### src/rtl/scene_sequencer_if.sv
// scene_sequencer_if: control/status bundle between the VGA timing/UI logic and the scene sequencer
interface scene_sequencer_if;
    logic       frame_start;
    logic       step_btn;
    logic       auto_en;
    logic [3:0] dwell;
    logic [1:0] scene_id;
    logic       twinkle_en;
    logic       horizon_en;
    logic       invert_en;
    logic [2:0] glow_level;
    logic       step_ack;

    modport master (
        output frame_start, step_btn, auto_en, dwell,
        input  scene_id, twinkle_en, horizon_en, invert_en, glow_level, step_ack
    );

    modport slave (
        input  frame_start, step_btn, auto_en, dwell,
        output scene_id, twinkle_en, horizon_en, invert_en, glow_level, step_ack
    );
endinterface

### src/rtl/scene_sequencer.sv
// scene_sequencer: debounced/auto scene stepping on frame boundaries; SCENE_GLOW_RAMP_EN selects ramped glow
module scene_sequencer #(
    parameter int DB_CYCLES = 16
) (
    input logic              clk,
    input logic              rst_n,
    scene_sequencer_if.slave seq_if
);
    localparam logic [1:0] SPACE   = 2'd0;
    localparam logic [1:0] TWINKLE = 2'd1;
    localparam logic [1:0] DAWN    = 2'd2;
    localparam logic [1:0] NEBULA  = 2'd3;

    logic        sync1_q, sync2_q;
    logic        db_q, db_d;
    logic [15:0] db_cnt_q, db_cnt_d;
    logic        db_accept;
    logic        step_ack_q, step_ack_d;
    logic        pending_q, pending_d;
    logic [5:0]  fc_q, fc_d;
    logic [1:0]  scene_q, scene_d;
    logic        twinkle_q, twinkle_d;
    logic        horizon_q, horizon_d;
    logic        invert_q, invert_d;
    logic [2:0]  glow_q, glow_d;
    logic        expiry, advance;

    // Two-flop synchronizer for the raw pushbutton
    always_ff @(posedge clk or negedge rst_n) begin
        if (!rst_n) begin
            sync1_q <= 1'b0;
            sync2_q <= 1'b0;
        end else begin
            sync1_q <= seq_if.step_btn;
            sync2_q <= sync1_q;
        end
    end

    // Debounce: a new level is taken once DB_CYCLES samples in a row differ from the current one
    always_comb begin
        db_accept  = (sync2_q != db_q) && (db_cnt_q == 16'(DB_CYCLES - 1));
        db_cnt_d   = (sync2_q == db_q || db_accept) ? 16'd0 : db_cnt_q + 16'd1;
        db_d       = db_accept ? sync2_q : db_q;
        step_ack_d = db_accept & sync2_q;
    end

    // Scene advance only on frame_start; an ack arriving with frame_start lands in pending after the clear
    always_comb begin
        expiry    = seq_if.auto_en && (fc_q == {seq_if.dwell, 2'b11});
        advance   = seq_if.frame_start && (pending_q || expiry);
        pending_d = step_ack_q || (pending_q && !advance);
        fc_d      = (!seq_if.auto_en || advance) ? 6'd0 : seq_if.frame_start ? fc_q + 6'd1 : fc_q;
        scene_d   = advance ? scene_q + 2'd1 : scene_q;
        twinkle_d = scene_d != SPACE;
        horizon_d = scene_d == DAWN || scene_d == NEBULA;
        invert_d  = scene_d == NEBULA;
`ifdef SCENE_GLOW_RAMP_EN
        glow_d    = !seq_if.frame_start ? glow_q :
                    (advance && scene_d != NEBULA) ? 3'd0 :
                    (scene_q != DAWN && scene_q != NEBULA) ? 3'd0 :
                    (glow_q == 3'd7) ? 3'd7 : glow_q + 3'd1;
`else
        glow_d    = horizon_d ? 3'd7 : 3'd0;
`endif
    end

    // Debouncer and step pulse registers
    always_ff @(posedge clk or negedge rst_n) begin
        if (!rst_n) begin
            db_q       <= 1'b0;
            db_cnt_q   <= 16'd0;
            step_ack_q <= 1'b0;
        end else begin
            db_q       <= db_d;
            db_cnt_q   <= db_cnt_d;
            step_ack_q <= step_ack_d;
        end
    end

    // Scene state, dwell counter and registered scene outputs
    always_ff @(posedge clk or negedge rst_n) begin
        if (!rst_n) begin
            pending_q <= 1'b0;
            fc_q      <= 6'd0;
            scene_q   <= SPACE;
            twinkle_q <= 1'b0;
            horizon_q <= 1'b0;
            invert_q  <= 1'b0;
            glow_q    <= 3'd0;
        end else begin
            pending_q <= pending_d;
            fc_q      <= fc_d;
            scene_q   <= scene_d;
            twinkle_q <= twinkle_d;
            horizon_q <= horizon_d;
            invert_q  <= invert_d;
            glow_q    <= glow_d;
        end
    end

    assign seq_if.scene_id   = scene_q;
    assign seq_if.twinkle_en = twinkle_q;
    assign seq_if.horizon_en = horizon_q;
    assign seq_if.invert_en  = invert_q;
    assign seq_if.glow_level = glow_q;
    assign seq_if.step_ack   = step_ack_q;
endmodule

### src/flat_wrapper.sv
// flat-port wrapper written by rule: the top's interface ports become plain ports
module scene_sequencer_flat 
#(
    parameter int DB_CYCLES = 16
)
  (clk, rst_n, seq_if_frame_start, seq_if_step_btn, seq_if_auto_en, seq_if_dwell, seq_if_scene_id, seq_if_twinkle_en, seq_if_horizon_en, seq_if_invert_en, seq_if_glow_level, seq_if_step_ack);
  scene_sequencer_if seq_if_i ();
  input logic clk;
  input logic rst_n;
  input wire logic [$bits(seq_if_i.frame_start)-1:0] seq_if_frame_start;
  input wire logic [$bits(seq_if_i.step_btn)-1:0] seq_if_step_btn;
  input wire logic [$bits(seq_if_i.auto_en)-1:0] seq_if_auto_en;
  input wire logic [$bits(seq_if_i.dwell)-1:0] seq_if_dwell;
  output wire logic [$bits(seq_if_i.scene_id)-1:0] seq_if_scene_id;
  output wire logic [$bits(seq_if_i.twinkle_en)-1:0] seq_if_twinkle_en;
  output wire logic [$bits(seq_if_i.horizon_en)-1:0] seq_if_horizon_en;
  output wire logic [$bits(seq_if_i.invert_en)-1:0] seq_if_invert_en;
  output wire logic [$bits(seq_if_i.glow_level)-1:0] seq_if_glow_level;
  output wire logic [$bits(seq_if_i.step_ack)-1:0] seq_if_step_ack;
  assign seq_if_i.frame_start = seq_if_frame_start;
  assign seq_if_i.step_btn = seq_if_step_btn;
  assign seq_if_i.auto_en = seq_if_auto_en;
  assign seq_if_i.dwell = seq_if_dwell;
  assign seq_if_scene_id = seq_if_i.scene_id;
  assign seq_if_twinkle_en = seq_if_i.twinkle_en;
  assign seq_if_horizon_en = seq_if_i.horizon_en;
  assign seq_if_invert_en = seq_if_i.invert_en;
  assign seq_if_glow_level = seq_if_i.glow_level;
  assign seq_if_step_ack = seq_if_i.step_ack;
  scene_sequencer #(.DB_CYCLES(DB_CYCLES)) u_core (.clk(clk), .rst_n(rst_n), .seq_if(seq_if_i));
endmodule
### config.mk
export PLATFORM = ihp-sg13g2
export DESIGN_NAME = scene_sequencer_flat
export DESIGN_NICKNAME = d
export VERILOG_FILES = /design/src/rtl/scene_sequencer_if.sv /design/src/rtl/scene_sequencer.sv /design/src/flat_wrapper.sv
export SDC_FILE = /design/constraint.sdc
export NUM_CORES = 1
export LEC_CHECK = 0
export ABC_AREA = 1
export BUFFER_PORTS_ARGS = -buffer_cell sg13g2_buf_2
export CAP_MARGIN = 30
export CELL_PAD_IN_SITES_DETAIL_PLACEMENT = 1
export CELL_PAD_IN_SITES_GLOBAL_PLACEMENT = 1
export CORE_UTILIZATION = 41
export CTS_BUF_LIST = sg13g2_buf_16
export CTS_CLUSTER_SIZE = 5
export DETAILED_ROUTE_END_ITERATION = 16
export HOLD_SLACK_MARGIN = 0.02
export PLACE_DENSITY_LB_ADDON = 0.15
export REMOVE_ABC_BUFFERS = 1
export SLEW_MARGIN = 25
export SYNTH_ARGS = -nofsm -noshare
export SYNTH_HDL_FRONTEND = slang
export SYNTH_SLANG_ARGS = --single-unit
### constraint.sdc
create_clock -name clk -period 1.3 [get_ports clk]
set_input_delay 0.065 -clock clk [delete_from_list [all_inputs] [get_ports clk]]
set_output_delay 0.065 -clock clk [all_outputs]
set_load 0.005 [all_outputs]
# [Word level (Yosys, flattened, before mapping)]
# Cells that the tools add are included.
[word_totals] reg_bits=35 in_bits=9 out_inout_bits=9 elab_cells=40
[classes] addsub=3 n_eq_ne=6 muxes=5 bitwise=1 reduce_logical=13
[op_table] operator="$add A16 B1 Y16 const B" n=1
[op_table] operator="$eq A16 B4 Y1 const B" n=1
[op_table] operator="$mux W16" n=1
[op_table] operator="$mux W6" n=2
[op_table] operator="$add A6 B1 Y6 const B" n=1
[op_table] operator="$eq A6 B6 Y1" n=1
[op_table] operator="$logic_or A1 B1 Y1" n=5
[op_table] operator="$eq A2 B2 Y1 const B" n=2
[op_table] operator="$logic_and A1 B1 Y1" n=4
[op_table] operator="$reduce_bool A2 Y1" n=2
[op_table] operator="$mux W3" n=1
[op_table] operator="$add A2 B1 Y2 const B" n=1
[op_table] operator="$logic_not A1 Y1" n=2
[op_table] operator="$mux W2" n=1
[op_table] operator="$and A1 B1 Y1" n=1
[op_table] operator="$eq A1 B1 Y1" n=1
[op_table] operator="$ne A1 B1 Y1" n=1

# [Logic depth before layout (Yosys ltp)]
[logic_depth] word_depth=8 depth_mapped=9 ltp_nobuf=9

# [Worst setup path before layout]
# OpenSTA, ideal clock, no wires.
[synth_timing] path_kind="reg-to-reg" from="register u_core.db_cnt_q[0]" to="register u_core.db_cnt_q[15]" setup_time_ps=119 arrival_ps=1198 required_ps=1181 slack_ps=-16 path_stages_with_launch=10 n_path_buf=0 period_less_slack_ps=1316 path_cell_list="dfrbpq_1 -> nand2_2 -> nor3_2 -> nand4_1 -> nor3_2 -> nand4_1 -> nor3_2 -> nand2_2 -> nand2_2 -> nor2b_2"
[synth_between] elab_chain_len=4 word_cells_on_any_way=5 classes_between="add/sub: 1; eq/ne: 1; mux: 1; reduce/logical: 2"
[synth_lines] item="from (decl)" line="scene_sequencer.sv:16" text="logic [15:0] db_cnt_q, db_cnt_d;"
[synth_lines] item="from (signal assigned)" line="scene_sequencer.sv:75" text="db_cnt_q <= db_cnt_d;"
[synth_lines] item="parallel branches: the longest is 3 deep, another holds $add A16 B1 Y16"
[synth_lines] item="$mux W16 *" line="scene_sequencer.sv:42" text="db_cnt_d = (sync2_q == db_q || db_accept) ? 16'd0 : db_cnt_q + 16'd1;"
[synth_lines] item="named net u_core.db_cnt_d[15]" line="scene_sequencer.sv:16"
# Mark *: on every way through the listed nets, which the timed path passes.
# A chain may end at the register's enable or synchronous reset.

# [Worst setup path after layout]
[layout_timing] from="register u_core.db_cnt_q[2]" to="register u_core.db_cnt_q[14]"
# The elaborated chain is that of the path after synthesis.

==> results.md <==
- Synthesis inferred 31 register bits.
- The finished cells cover 0.00326 mm2.
- Of the available clock period, the critical path in the final layout requires 103%.
- The count of unique library cells instantiated by Yosys is 19.
- Summed over all instances, the cell type with the most area after synthesis is dfrbpq_1.
- IR analysis of the VDD net gives a maximum drop of 6.45 mV.
- The critical path is of the flop to flop type.
- The post-synthesis average cell area is 16.4 um2.
- The initial antenna violation count is 0.
- In the synthesized netlist the dominant register cell turns out to be dfrbpq_1.
- Clock-pin slew was measured on the worst setup and hold paths at 0.02 ns.
- The first-iteration detailed-routing DRC count is 62.
- Sequential cells were found to cover 58.8% of the synthesized design area.
- The checks that failed: setup timing.
- The number of diodes added for antenna fixing is 0.
- The total CTS buffers is 9.
- The count of final hold-check violations came to 0.
- The number of ports placed on the die boundary is 18.
- The routed length per placed instance is 22.3 um.
- The final worst clock skew is 0.00182 ns.
- The area added between synthesis and finish is 26.3%.
- The final core utilization is 54.8%.
- The type of element capturing the critical path is a flop.
- Summing all placed instances gives a cell area of 0.00277 mm2.
- Power spread over the standard cell area amounts to 868 mW/mm2.
- The filler cell count in the final layout is 390.
- The core region is 0.00595 mm2.
- Summed over all cells, the static leakage comes to 171 nW.
- The internal power of the cells totals 2.40 mW.
- The combinational share of power is 3.9%.
- The yosys synthesis warning count is 1.
- The via density per instance is 5.68.
- TritonCTS built the clock tree.
- Clock tree synthesis selected as its root buffer the cell buf_16.
- The number of maximum-capacitance violations is 0.
- The remaining antenna violation count is 0.
- The CTS H-tree depth is 3.
- Of the total power, registers draw 48.4%.
- Entering global routing, the biggest net connects 9 pins.
- The required time of the worst setup path is 1.33 ns.
- The congestion estimate from routability-driven global placement came to 0.523.
- The run finished, with violations left.
- The commonest cells after synthesis are dfrbpq_1 (31), inv_1 (27), nor2_1 (27).
- The most common cell in the synthesized netlist is dfrbpq_1.
- The number of global-route vias before repair is 1219.
- After technology mapping, the gate count stands at 157.
- The max-slew violation count is 0.
- The floorplan has 20 rows.
- The clock reaches the later pin of the worst-skew pair after 0.16 ns.
- STA classifies the critical path startpoint as a flop.
- After detailed placement, the design holds a cell count of 179.
- The number of buffers on the longest clock path is 2.
- The total number of vias is 1114.
- The arrival time of data at the critical path endpoint is 1.37 ns.
- In the final layout, the share of cells above drive strength 1 is 19.4%.
- The detailed placer's ending HPWL is 3270 um.
- The die covers 0.0131 mm2.
- The number of max-fanout violations in the final report came to 0.
- Sorting the synthesized cells by area gives the leading types as dfrbpq_1 (59%), nor2_1 (7.6%), inv_1 (5.7%), nor3_1 (5.6%), nand2_1 (3.9%).
- After detailed routing, the total wire length is 4380 um.
- Derived from the worst setup path, the maximum achievable clock frequency is 750 MHz.
- The length of the first detailed-routing pass in iterations is 4.
- The clock drives 31 sinks.
- The pre-CTS worst setup slack is -0.0304 ns.
- Measured along the x axis, the die boundary spans 114 um.
- For this run, the total global-route usage over all layers was measured as 4.95%.
- The analysis attributes to net switching a power of 428 uW.
- Setup repair after global routing could not meet its margin everywhere.
- For this floorplan the total number of well-tap instances is 0.
- In this run the worst hold path is classified as primary input to flop.
- The number of port buffers is 17.
- Excluding fillers, the count of instances in the completed layout stands at 196.
- The clock period minus final worst setup slack is 1.33 ns.
- The maximum fanout count along the critical path is 3.
- Of the total power, the share spent switching nets is 15.1%.
- The share of power burned in the clock network is 47.7%.
- Setup slack on the critical path of the routed design comes to -0.0342 ns.
- The synthesized design devotes to its leading area cell type 58.8% of total area.
- The worst max-slew margin expressed relative to the limit is 90.1%.
- The slew of the pin with the lowest slew margin is 0.247 ns.
- The count of final setup violators is 3.
- The residual overflow from global routing is 0.
- In this run the cell area of the synthesized design comes to 0.00258 mm2.
- The starting density of the core is 43.4%.
- After the last flow step, the layout net total stands at 206.
- The first global-routing pass estimated 7020 um of wire.
- For this run, design rule violations remaining after detail routing come to 0.
- The floorplan step set the die height to 114 um.
- The final hold slack is 0.119 ns.
cells by family after synthesis:
group,share of synthesized area (%)
buffers and inverters,7.10
flip-flops,58.8
AO/OA/AOI/OAI,3.23
AND/OR/NAND/NOR,26.4
XOR/XNOR,4.50
worst paths after layout:
path | from | end | slack, ns | cells after the start
worst max register to register | u_core.db_cnt_q[2]$_DFF_PN0_ | u_core.db_cnt_q[14]$_DFF_PN0_ | -0.03 | 9
worst min-delay path | seq_if_auto_en | u_core.fc_q[2]$_DFFE_PN0P_ | 0.12 | 3
worst min register to register | u_core.sync1_q$_DFF_PN0_ | u_core.sync2_q$_DFF_PN0_ | 0.19 | 0
worst max-delay path | u_core.db_cnt_q[2]$_DFF_PN0_ | u_core.db_cnt_q[14]$_DFF_PN0_ | -0.03 | 9
min in group asynchronous | rst_n | u_core.seq_if.invert_en$_DFF_PN0_ | 0.14 | 1
max in group asynchronous | rst_n | u_core.fc_q[0]$_DFFE_PN0P_ | 0.84 | 2
power by group through the flow:
stage	clock [mW]	combinational (mW)	sequential [mW]
2_1_floorplan	0	0.0523	1.37
3_3_place_gp	0	0.100	1.38
3_5_place_dp	0	0.106	1.38
4_1_cts	1.37	0.109	1.37
5_1_grt	1.40	0.124	1.37
6_report	1.35	0.110	1.37
stage by stage:
stage / setup TNS, ns / power (mW)
2_1_floorplan: -0.0166 / 1.43
6_report: -0.0716 / 2.83
3_5_place_dp: -0.0304 / 1.48
5_1_grt: -0.551 / 2.90
4_1_cts: -0.0143 / 2.85
3_3_place_gp: 0 / 1.48
what timing repair did:
action                     4_1_cts  5_1_grt
resized for setup                2        3
hold endpoints to repair         1        0
setup buffers                    0        6
pin swaps                        0        2
setup endpoints to repair        1       14
hold buffers                     1        0
registers in the layout, indices dropped and copies added (netlist names):
| register | count |
|---|---|
| u_core.db_cnt_q | 16 |
| u_core.db_q | 1 |
| u_core.fc_q | 6 |
| u_core.pending_q | 1 |
| u_core.seq_if.glow_level | 1 |
| u_core.seq_if.invert_en | 1 |
| u_core.seq_if.scene_id | 1 |
| u_core.seq_if.step_ack | 1 |
| u_core.seq_if.twinkle_en | 1 |
| u_core.sync1_q | 1 |
| u_core.sync2_q | 1 |
critical path: stages, from the launching register on:
cell	delay, ns
dfrbpq_1	0.20
inv_2	0.05
nor3_2	0.11
nand4_1	0.16
nor3_2	0.12
nand4_1	0.17
nor3_2	0.18
buf_1	0.12
o21ai_1	0.06
nor2b_1	0.06
layout by cell type, fill, tap and decap left out:
cell,n
inv_1,27
nand2_2,3
nor3_2,4
dfrbpq_1,29
nand4_1,4
nor2_1,27
xnor2_1,5
nor2b_2,1
nor3_1,15
inv_2,1
xor2_1,3
nand3_1,3
buf_1,15
nand3b_1,1
nand2_1,14
nor2b_1,3
nor4_1,3
a21o_1,3
buf_16,9
o21ai_1,4
dfrbpq_2,2
dlygate4sd3_1,1
a21oi_1,1
buf_2,18
area by class of cell:
| class | count | area, um2 | share of cell area, % |
|---|---|---|---|
| multi-input combinational | 94 | 887 | 27.2 |
| clock inverter | 1 | 5.44 | 0.167 |
| clock buffer | 9 | 408 | 12.5 |
| timing repair buffer | 34 | 288 | 8.85 |
| inverter | 27 | 149 | 4.56 |
| sequential | 31 | 1520 | 46.7 |
per-layer routing:
layer | GRT usage (%) | routed length, um | vias to the layer above
Metal3 | 7.65 | 1820 | 12
Metal2 | 12.7 | 2520 | 503
Metal5 | 0 | 0 | -
Metal1 | - | - | 599
Metal4 | 0 | 43 | 0
(Power assumes the default switching activity.)
